===== src/rtl/orn_sticky.sv =====
// orn_sticky: sticky OR-combiner with per-channel level/edge detection,
// write-1-to-clear pending flags, a masked OR output with its inverse, and
// a saturating count of newly pending unmasked events with overflow flag.
module orn_sticky #(
  parameter int WIDTH = 3,
  parameter int CNTW  = 8
) (
  input  logic             ck,
  input  logic             rst,
  input  logic [WIDTH-1:0] i,
  input  logic [WIDTH-1:0] mask,
  input  logic [WIDTH-1:0] edge_mode,
  input  logic [WIDTH-1:0] clr,
  input  logic             cnt_clr,
  output logic [WIDTH-1:0] pend,
  output logic             q,
  output logic             nq,
  output logic [CNTW-1:0]  cnt,
  output logic             ovf
);

  localparam logic [CNTW-1:0] CNT_ZERO = '0;
  localparam logic [CNTW-1:0] CNT_ONE  = CNTW'(1);
  localparam logic [CNTW-1:0] CNT_MAX  = '1;

  // Saturating increment: holds at all-ones instead of wrapping.
  function automatic logic [CNTW-1:0] sat_inc(input logic [CNTW-1:0] v);
    sat_inc = (v == CNT_MAX) ? v : v + CNT_ONE;
  endfunction

  // Overflow is flagged only when an increment meets a saturated counter.
  function automatic logic sat_hit(input logic [CNTW-1:0] v, input logic inc);
    sat_hit = inc && (v == CNT_MAX);
  endfunction

  logic [WIDTH-1:0] prev_p0;
  logic [WIDTH-1:0] ev_p0;
  logic [WIDTH-1:0] pend_nxt_p0;
  logic [WIDTH-1:0] new_ev_p0;
  logic             inc_p0;
  logic             q_nxt_p0;

  // ---- stage p0: event detection and next-state decode ----
  // Edge channels fire only on 0->1 of i versus the delayed copy; level
  // channels fire every cycle i is high. Set beats clear, so an event in
  // the clear cycle keeps the flag. A channel already pending is not new,
  // which also covers the clear-and-re-set case.
  always_comb begin
    ev_p0       = (i & ~edge_mode) | (i & ~prev_p0 & edge_mode);
    pend_nxt_p0 = ev_p0 | (pend & ~clr);
    new_ev_p0   = ev_p0 & ~pend & mask;
    inc_p0      = |new_ev_p0;
    q_nxt_p0    = |(pend_nxt_p0 & mask);
  end

  // ---- stage p1: registered flags ----
  // Input history, sticky pending flags and the masked OR register.
  always_ff @(posedge ck or posedge rst) begin
    if (rst) begin
      prev_p0 <= '0;
      pend    <= '0;
      q       <= 1'b0;
    end else begin
      prev_p0 <= i;
      pend    <= pend_nxt_p0;
      q       <= q_nxt_p0;
    end
  end

  // Event counter: clear takes priority but still admits this cycle's event.
  always_ff @(posedge ck or posedge rst) begin
    if (rst) begin
      cnt <= CNT_ZERO;
      ovf <= 1'b0;
    end else if (cnt_clr) begin
      cnt <= inc_p0 ? CNT_ONE : CNT_ZERO;
      ovf <= 1'b0;
    end else if (inc_p0) begin
      cnt <= sat_inc(cnt);
      ovf <= ovf | sat_hit(cnt, inc_p0);
    end
  end

  assign nq = ~q;

endmodule


===== config.mk =====
export PLATFORM = ihp-sg13g2
export DESIGN_NAME = orn_sticky
export DESIGN_NICKNAME = d
export VERILOG_FILES = /design/src/rtl/orn_sticky.sv
export SDC_FILE = /design/constraint.sdc
export NUM_CORES = 1
export LEC_CHECK = 0
export BUFFER_PORTS_ARGS = -buffer_cell sg13g2_buf_1
export CORE_AREA = 20 20 83 86
export DETAILED_ROUTE_END_ITERATION = 16
export DIE_AREA = 0 0 103 106
export HOLD_SLACK_MARGIN = 0.06
export PLACE_DENSITY = 0.55
export SYNTH_ARGS = -nofsm -noshare
export SYNTH_HDL_FRONTEND = slang
export SYNTH_SLANG_ARGS = --single-unit
export TNS_END_PERCENT = 50

===== constraint.sdc =====
create_clock -name ck -period 1.6 [get_ports ck]
set_input_delay 0 -clock ck [delete_from_list [all_inputs] [get_ports ck]]
set_output_delay 0 -clock ck [all_outputs]
set_load 0.005 [all_outputs]

==> results of run 1 <==
## per-stage QoR
step / instances / worst slack (ns) / hold slack, ns / utilization, %
2_1_floorplan: 78 / 0.521 / 0.0322 / -
3_3_place_gp: 108 / 0.451 / 0.106 / 41.8
3_5_place_dp: 108 / 0.389 / 0.107 / 41.8
4_1_cts: 123 / 0.379 / 0.0730 / 47.4
5_1_grt: 123 / 0.253 / 0.0926 / 47.4
6_report: 123 / 0.374 / 0.0728 / 47.4
## logic make-up after synthesis
kind of cell	Yosys count	synth area share (%)
and+or+nand+nor	35	24.1
DFF	16	57.5
muxes	2	2.66
AOI/OAI and AO/OA	16	11.6
buffers and inverters	9	4.13
## per-layer routing
| metal | vias to the layer above | wire [um] | track usage [%] |
|---|---|---|---|
| Metal1 | 374 | - | - |
| Metal2 | 308 | 1700 | 11.4 |
| Metal3 | 0 | 1230 | 6.32 |
| Metal4 | 0 | 0 | 0 |
| Metal5 | - | 0 | 0 |
## cells in the mapped netlist (all sizes together)
cell    instances
inv             7
a21oi           7
nand3           5
nand2          12
nand3b          1
and2            2
mux2            2
and4            1
or3             4
nor2            2
buf             2
nor3            1
and3            1
dfrbpq         16
a22oi           1
o21ai           8
nor2b           2
nand4           4
## placed cells by master, fill, tap and decap left out, drive strengths merged
cell type    instances
mux2                 2
and4                 1
nand3                5
and3                 1
a22oi                1
dfrbpq              16
dlygate4sd3         10
nand4                4
a21oi                7
buf                 37
nor2b                2
and2                 2
nor2                 2
o21ai                8
inv                  7
nand2               12
nand3b               1
nor3                 1
or3                  4
## sequential cells by signal (all words and copies together), names as in the netlist
register and cells:
cnt 8, pend 3, prev_p0 3, ovf 1, q 1
## what timing repair did
item,CTS,global route
hold buffers,10,0
endpoints found under the setup margin,0,0
endpoints found under the hold margin,10,0
gates resized for setup,0,0
## critical path, cell delays in order (launching register included)
cell,delay [ns]
dfrbpq_1,0.24
and4_2,0.22
nand4_1,0.33
nand3_1,0.14
or3_1,0.12
a21oi_2,0.05
## power groups by stage
stage / Sequential [mW] / Clock [mW] / Combinational, mW
after floorplan: 0.569 / 0 / 0.0319
after global placement: 0.568 / 0 / 0.0605
after detailed placement: 0.570 / 0 / 0.0603
after CTS: 0.562 / 0.154 / 0.0785
after global routing: 0.563 / 0.173 / 0.0883
final: 0.562 / 0.153 / 0.0774
## layout make-up
class / instances / share of cell area [%]
sequential: 16 / 43.9
timing repair buffer: 42 / 22.1
multi-input combinational: 53 / 29.2
clock buffer: 5 / 2.54
inverter: 7 / 2.23
## path summary, 6_finish.rpt
kind / start / cells past startpoint / slack (ns) / end
max in group asynchronous: rst / 3 / 1.21 / cnt[2]
worst max register to register: cnt[1] / 5 / 0.37 / cnt[5]
worst min-delay path: edge_mode[2] / 4 / 0.07 / pend[2]
worst min register to register: ovf / 2 / 0.29 / ovf
min in group asynchronous: rst / 2 / 0.15 / pend[1]
worst max-delay path: cnt[1] / 5 / 0.37 / cnt[5]
==> flow_summary.ini, run 1 <==
[status]
status = finished clean

[placement]
port_buffers = 28
placed_cell_area_um2 = 1580
dp_hpwl_mm = 2.22
routabilityCongestion = 0.512

[logic_synthesis]
synth_top_area_share_pct = 57.5
syn_area_um2 = 1360
yosys-top-cells-area = dfrbpq_1, nand2_1, o21ai_1
ys_ff_latch = 16
yosysWarnings = 1
seq_area_frac_synth_pct = 57.5
synthDistinctLibCells = 21
syn_inst = 78
avgSynthCellArea_um2 = 17.5
syn-num-nets = 93
synth_top_area_cell = dfrbpq_1

[global_route]
grt-ovfl-total = 0
first_global_vias = 751
grt_pass1_wl_mm = 4.82
grtUsageTotal_pct = 4.23
grt_max_degree = 8
antenna_found_initial = 0

[route]
drc_errors = 0
num_vias = 682
drtPass1Iterations = 2
ant_nets = 0
drtIter0Drc = 25
via_per_inst = 5.54
wire_per_inst_um = 23.8
drt-total-wl_mm = 2.93

[pwr]
p_comb_share_pct = 9.8
total_power_uw = 793
cellPowerDensity_nw_per_um2 = 444
internal-power_uw = 656
p_switching_uw = 137
swShare_pct = 17.3
pwr-share-seq_pct = 70.9
p_leak_nw = 132
ir_worst_vdd_uv = 2370
pwr-share-clk_pct = 19.3

[sta]
tightestPinTransition_ns = 0.358
hold_viol_final = 0
fin_setup_tns_ns = 0
post-route-period-util_pct = 76.6
report.final.slew_viol_count = 0
rsz0062_at_grt = no
fmax_mhz = 815
drv_fanout = 0
timing.max_slew.rel_slack_pct = 85.7
setup_viol = 0
fin_crit_ns = 1.23
skew_ns = 0.00613

[floorplanning]
coreArea_um2 = 3770
fp.dieW_um = 103
fp.dieArea_um2 = 10900
die_y_um = 106
std_cell_rows = 16
start_util_pct = 36.1
boundaryPins = 29
num_tap_cells = 0

[run]
drv_cap = 0

[clock_tree]
tritoncts = done
cts_sinks = 16
clockRootBuffer = buf_2
clockBufferDepth = 2
htreeDepth = 2
clkTransAtPathRegs_ns = 0.05
post-cts-setup-buffers = 0
clk_latency_ns = 0.19
cts_made_buffers = 5

[setup_path]
worst-setup-path-type = register to register
endpoint_kind = register
crit_path_max_fanout = 7
crit_arrival_ns = 1.29
required_ns = 1.67
start_kind = register

[cells_and_area]
layout.area.seq_um2 = 784
n_antenna_cell = 0
syn_to_final_growth_pct = 31.2
final_area_um2 = 1790
final_layout_size_suffix_gt1_share_pct = 7.32
num-fill-cells = 237
multi_input_area_um2 = 523
fin_nets = 140

[worst_hold_path]
hold_class = input pin to register
Note: power is estimated with default switching activity, not from simulation.
==> run 2: changes to the inputs <==
--- a/config.mk
+++ b/config.mk
@@ -5,12 +5,13 @@
 export SDC_FILE = /design/constraint.sdc
 export NUM_CORES = 1
 export LEC_CHECK = 0
+export ABC_AREA = 1
 export BUFFER_PORTS_ARGS = -buffer_cell sg13g2_buf_1
 export CORE_AREA = 20 20 83 86
 export DETAILED_ROUTE_END_ITERATION = 16
 export DIE_AREA = 0 0 103 106
 export HOLD_SLACK_MARGIN = 0.06
-export PLACE_DENSITY = 0.55
+export PLACE_DENSITY = 0.6
 export SYNTH_ARGS = -nofsm -noshare
 export SYNTH_HDL_FRONTEND = slang
 export SYNTH_SLANG_ARGS = --single-unit
==> constraint.sdc (replaced) <==
create_clock -name ck -period 1 [get_ports ck]
set_input_delay 0 -clock ck [delete_from_list [all_inputs] [get_ports ck]]
set_output_delay 0 -clock ck [all_outputs]
set_load 0.005 [all_outputs]
==> run 2 against run 1 <==
Against the previous run:
- clock power grew 86%
- area after synthesis up 5.7%
- wire length is 12% higher
- critical path type unchanged
- die area is the same
- flip-flop and latch count stayed put
- largest power group unchanged
- sequential share of layout area down 6.3 points
- via count grew 21%
- sequential power grew 60%
- clock skew increased by 0.010 ns
- the flow now finishes with violations (setup timing)
- cell area grew 18%
- clock-buffer cell count is 3 higher
==> flow_summary.ini, run 2 <==
[status]
status = finished, violations left
violations = setup timing

[setup_path]
path_delay_family = simple AND/OR/NAND/NOR gates
crit_path_max_fanout = 5
r2r_end = cnt[6]
startpoint = cnt[3]
cpPeakStageDelay_ns = 0.20
path_cells = inv_1, buf_1, nor3_2, nand4_1, buf_2, nand2_2, nand3_1, nand2_1
endpoint_kind = register
start_kind = register
path_buf_inv = 3
required_ns = 1.07
crit_arrival_ns = 1.07
worst-r2r-setup-slack_ns = -0.007
reg2regPathDepth = 8
timing.rr.start = cnt[3]
crit_end = cnt[6]
crit_path_top_delay_cell = dfrbpq_1
cp.depth = 8
worst-setup-path-type = register to register

[floorplanning]
boundaryPins = 29
num_tap_cells = 0
start_util_pct = 38.2
coreArea_um2 = 3770
fp.dieArea_um2 = 10900
fp.dieW_um = 103
die_y_um = 106
std_cell_rows = 16

[cells_and_area]
n_antenna_cell = 0
final_layout_size_suffix_gt1_share_pct = 12.9
num-fill-cells = 234
final_common_cell = buf_1
largest-register = cnt
syn_to_final_growth_pct = 45.8
multi_input_area_um2 = 606
largest_reg_flops = 8
final_cell_mix = buf_1, nand2_1, inv_1, nand3_1, dfrbpq_1
layout.area.seq_um2 = 789
layout.cells.non_filler = 163
top_regs = cnt (8), pend (3), prev_p0 (3)
fin_nets = 177

[clock_tree]
htreeDepth = 2
clockBufferDepth = 2
clockRootBuffer = buf_2
clk_latency_ns = 0.19
clkTransAtPathRegs_ns = 0.06
cts_made_buffers = 5
cts_sinks = 16
tritoncts = done

[pwr]
p_switching_uw = 233
swShare_pct = 17.5
pwr-share-seq_pct = 67.8
ir_worst_vdd_uv = 4850
p_comb_share_pct = 10.8
cellPowerDensity_nw_per_um2 = 632
internal-power_mw = 1.09
p_leak_nw = 112
pwr-share-clk_pct = 21.4
total_power_mw = 1.33

[sta]
tightestPinTransition_ns = 0.207
timing.max_slew.rel_slack_pct = 91.7
rsz0062_at_grt = yes
fin_crit_ns = 1.01
skew_ns = 0.0162
report.final.slew_viol_count = 0
hold_viol_final = 0
setup_viol = 3
finalWorstSetupSlack_ns = -0.00717
drv_fanout = 0
fmax_mhz = 993
post-route-period-util_pct = 101

[global_route]
grt_pass1_wl_mm = 4.99
grt-ovfl-total = 0
antenna_found_initial = 0
grtUsageTotal_pct = 4.34
first_global_vias = 827
grt_max_degree = 9

[worst_hold_path]
min_from = edge_mode[2]
hold_class = input pin to register

[logic_synthesis]
avgSynthCellArea_um2 = 15.2
syn-num-nets = 110
yosysWarnings = 1
ys.flop_type = dfrbpq_1
syn_inst = 95
yosys-top-cells-area = dfrbpq_1, nand2_1, nand3_1
yosysMostFrequentCell = nand2_1
syn_area_um2 = 1440
ys_ff_latch = 16
synth_top_area_cell = dfrbpq_1
synthDistinctLibCells = 16
synth_commonest_cells = nand2_1, dfrbpq_1, inv_1, nand3_1, nor2_1
synth_top_area_share_pct = 54.4
seq_area_frac_synth_pct = 54.4

[route]
num_vias = 825
ant_nets = 0
wire_per_inst_um = 20.1
via_per_inst = 5.06
drc_errors = 0
drtPass1Iterations = 4
drtIter0Drc = 44
drt-total-wl_mm = 3.28

[placement]
dp_hpwl_mm = 2.45
port_buffers = 28
post-place-ws_ns = -0.0261
dpl.cell_count = 138
routabilityCongestion = 0.488

[run]
drv_cap = 0
==> run 2: worst register-to-register path: stages, from the launching register on <==
cell	delay [ns]
dfrbpq_1	0.20
inv_1	0.05
buf_1	0.09
nor3_2	0.14
nand4_1	0.11
buf_2	0.12
nand2_2	0.06
nand3_1	0.07
nand2_1	0.05
==> run 2: kinds of logic after synthesis <==
| family | count (synthesis) | share of synthesized area (%) |
|---|---|---|
| AO/OA/AOI/OAI | 9 | 5.67 |
| XOR/XNOR | 3 | 3.02 |
| buffers and inverters | 15 | 5.79 |
| flip-flops | 16 | 54.4 |
| AND/OR/NAND/NOR | 52 | 31.1 |
==> run 2: worst min path at each step <==
stage | end | slack (ns) | cells past startpoint
2_1_floorplan | prev_p0[0] | 0.03 | 0
3_3_place_gp | prev_p0[0] | 0.09 | 1
3_5_place_dp | prev_p0[0] | 0.1 | 1
4_1_cts | pend[2] | 0.07 | 4
5_1_grt | pend[2] | 0.07 | 4
6_report | pend[2] | 0.07 | 4
==> run 2: routing by layer <==
metal	track usage, %	vias up	wire [um]
Metal3	5.99	17	1260
Metal5	0	-	0
Metal1	-	458	-
Metal2	12.4	350	1900
Metal4	0	0	125
==> run 2: timing repair <==
action | CTS | global route
pin swaps | 3 | 6
setup buffers | 3 | 2
endpoints found under the hold margin | 11 | 1
setup endpoints to repair | 6 | 10
hold buffers | 12 | 1
gates resized for setup | 1 | 9
==> run 2: cell type report <==
type                    count  share of cell area, %
clock buffers               8                   3.20
inverters                  14                   3.63
multi-input cells          64                   28.8
flip-flops and latches     16                   37.6
repair buffers             61                   26.8
==> run 2: power by group through the flow <==
stage	registers, mW	logic [mW]	clock network, mW
final	0.900	0.144	0.284
after global routing	0.901	0.162	0.318
after CTS	0.899	0.138	0.291
after detailed placement	0.912	0.106	0
after global placement	0.910	0.106	0
after floorplan	0.912	0.0495	0
==> run 2: metrics by stage <==
step | hold slack (ns) | util (%) | instance area (um2) | setup TNS, ns
floorplan | 0.0322 | - | 1450 | -0.0458
detailed placement | 0.0963 | 46.6 | 1760 | -0.0955
CTS | 0.0671 | 54.2 | 2050 | 0
global placement | 0.0946 | 46.6 | 1760 | -0.0443
finish | 0.0711 | 55.7 | 2100 | -0.0188
global route | 0.0729 | 55.7 | 2100 | -0.415
==> run 3: changes to the inputs <==
--- a/config.mk
+++ b/config.mk
@@ -11,7 +11,8 @@
 export DETAILED_ROUTE_END_ITERATION = 16
 export DIE_AREA = 0 0 103 106
 export HOLD_SLACK_MARGIN = 0.06
-export PLACE_DENSITY = 0.6
+export PLACE_DENSITY = 0.71
+export SLEW_MARGIN = 20
 export SYNTH_ARGS = -nofsm -noshare
 export SYNTH_HDL_FRONTEND = slang
 export SYNTH_SLANG_ARGS = --single-unit
==> run 3 against run 2 <==
Against the previous run:
- the flow still finishes with violations (setup timing)
- setup slack got worse by 0.016 ns
- clock-buffer cell count did not move
- flip-flop and latch count did not move
- cell area fell by 0.26%
- via count rose by 1.5%
- first-iteration DRC count rose by 6.8%
- wire length rose by 4.8%
- sequential power barely moved
- sequential share of layout area rose by 0.098 points
- fmax fell by 1.5%
==> flow_summary.ini, run 3 (synthesis gave the netlist of run 2 again) <==
[status]
status = finished, violations left
violations = setup timing

[clock_tree]
cts_made_buffers = 5
tritoncts = done
clkTransAtPathRegs_ns = 0.05
clockRootBuffer = buf_2
cts_sinks = 16
clockBufferDepth = 2
htreeDepth = 2
clk_latency_ns = 0.19

[route]
wire_per_inst_um = 21.2
ant_nets = 0
dr_wl_metal3_mm = 1.21
wl_metal4_um = 68
highest_layer = Metal5
num_vias = 837
drt-metal2-wl_mm = 2.15
drc_errors = 0
via_per_inst = 5.17
drtPass1Iterations = 4
drt-total-wl_mm = 3.43
drtIter0Drc = 47

[floorplanning]
boundaryPins = 29
die_y_um = 106
start_util_pct = 38.2
fp.dieArea_um2 = 10900
std_cell_rows = 16
num_tap_cells = 0
coreArea_um2 = 3770
fp.dieW_um = 103

[setup_path]
crit_arrival_ns = 1.10
reg2regPathDepth = 7
crit_path_max_fanout = 5
start_kind = register
required_ns = 1.08
worst-setup-path-type = register to register
endpoint_kind = register

[cells_and_area]
largest-register = cnt
layout.cells.non_filler = 162
final_common_cell = buf_1
fin_nets = 176
final_cell_mix = buf_1, nand2_1, inv_1, nand3_1
syn_to_final_growth_pct = 45.5
final_layout_size_suffix_gt1_share_pct = 13.0
n_antenna_cell = 0
num-fill-cells = 226
top_regs = cnt (8), pend (3), prev_p0 (3)
largest_reg_flops = 8

[pwr]
ir_worst_vdd_uv = 3690
p_leak_nw = 115
cellPowerDensity_nw_per_um2 = 638

[run]
drv_cap = 0

[sta]
drv_fanout = 0
timing.max_slew.rel_slack_pct = 93.9
rsz0062_at_grt = yes
post-route-period-util_pct = 102
hold_viol_final = 0
skew_ns = 0.00442
tightestPinTransition_ns = 0.152
fin_crit_ns = 1.02
setup_viol = 6
report.final.slew_viol_count = 0
finalWorstSetupSlack_ns = -0.0229
hold_ws_ns = 0.117
fmax_mhz = 978

[placement]
routabilityCongestion = 0.491
dpl.cell_count = 137
dp_hpwl_mm = 2.61
port_buffers = 28
post-place-ws_ns = -0.0241

[global_route]
grt_pass1_wl_mm = 5.42
grt_max_degree = 9
first_global_vias = 862
grtUsageTotal_pct = 4.82
antenna_found_initial = 0
grt-ovfl-total = 0

[worst_hold_path]
hold_class = input pin to asynchronous set/reset pin
run 3: timing repair:
item / 4_1_cts / 5_1_grt
hold buffers: 13 / 0
setup buffers: 2 / 2
hold endpoints to repair: 9 / 0
resized for setup: 4 / 4
pin swaps: 2 / 4
endpoints found under the setup margin: 7 / 10
run 3: per-stage QoR:
stage	utilization, %	instance area [um2]	TNS (ns)	power, mW
2_1_floorplan	-	1450	-0.0458	0.962
3_3_place_gp	46.5	1750	0	1.02
3_5_place_dp	46.5	1750	-0.122	1.02
4_1_cts	54.7	2060	-0.00381	1.34
5_1_grt	55.5	2100	-0.698	1.39
6_report	55.5	2100	-0.119	1.34
run 3: worst max-delay path: stages, from the launching register on:
cell and delay (ns):
dfrbpq_2 0.20, nand3_1 0.13, nor3_2 0.14, nand4_1 0.13, buf_2 0.13, nand2_2 0.06
nand3_1 0.08, nand2_1 0.04
run 3: path summary, 6_finish.rpt:
path	endpoint	start	slack (ns)
setup / recovery	cnt[5]	cnt[0]	-0.02
hold / removal	ovf	rst	0.12
setup reg to reg	cnt[5]	cnt[0]	-0.02
hold reg to reg	ovf	ovf	0.29
max in group asynchronous	cnt[3]	rst	0.67
min in group ck	cnt[1]	mask[1]	0.26
run 3: area by class of cell:
cell class                      count  area (um2)  area share [%]
Clock buffer                        8        67.1            3.20
Inverter                           14        76.2            3.64
Multi-Input combinational cell     64         602            28.7
Sequential cell                    16         789            37.7
Timing Repair Buffer               60         561            26.8
run 3: per-layer routing:
layer,vias up,GRT usage [%]
Metal3,15,5.96
Metal5,-,0
Metal4,2,0.138
Metal1,455,-
Metal2,365,14.5
run 3: power breakdown:
part	internal, mW	switching, mW	total (mW)
clock	0.132	0.149	0.282
sequential	0.889	0.0105	0.900
combinational	0.0807	0.0752	0.156
total	1.10	0.235	1.34
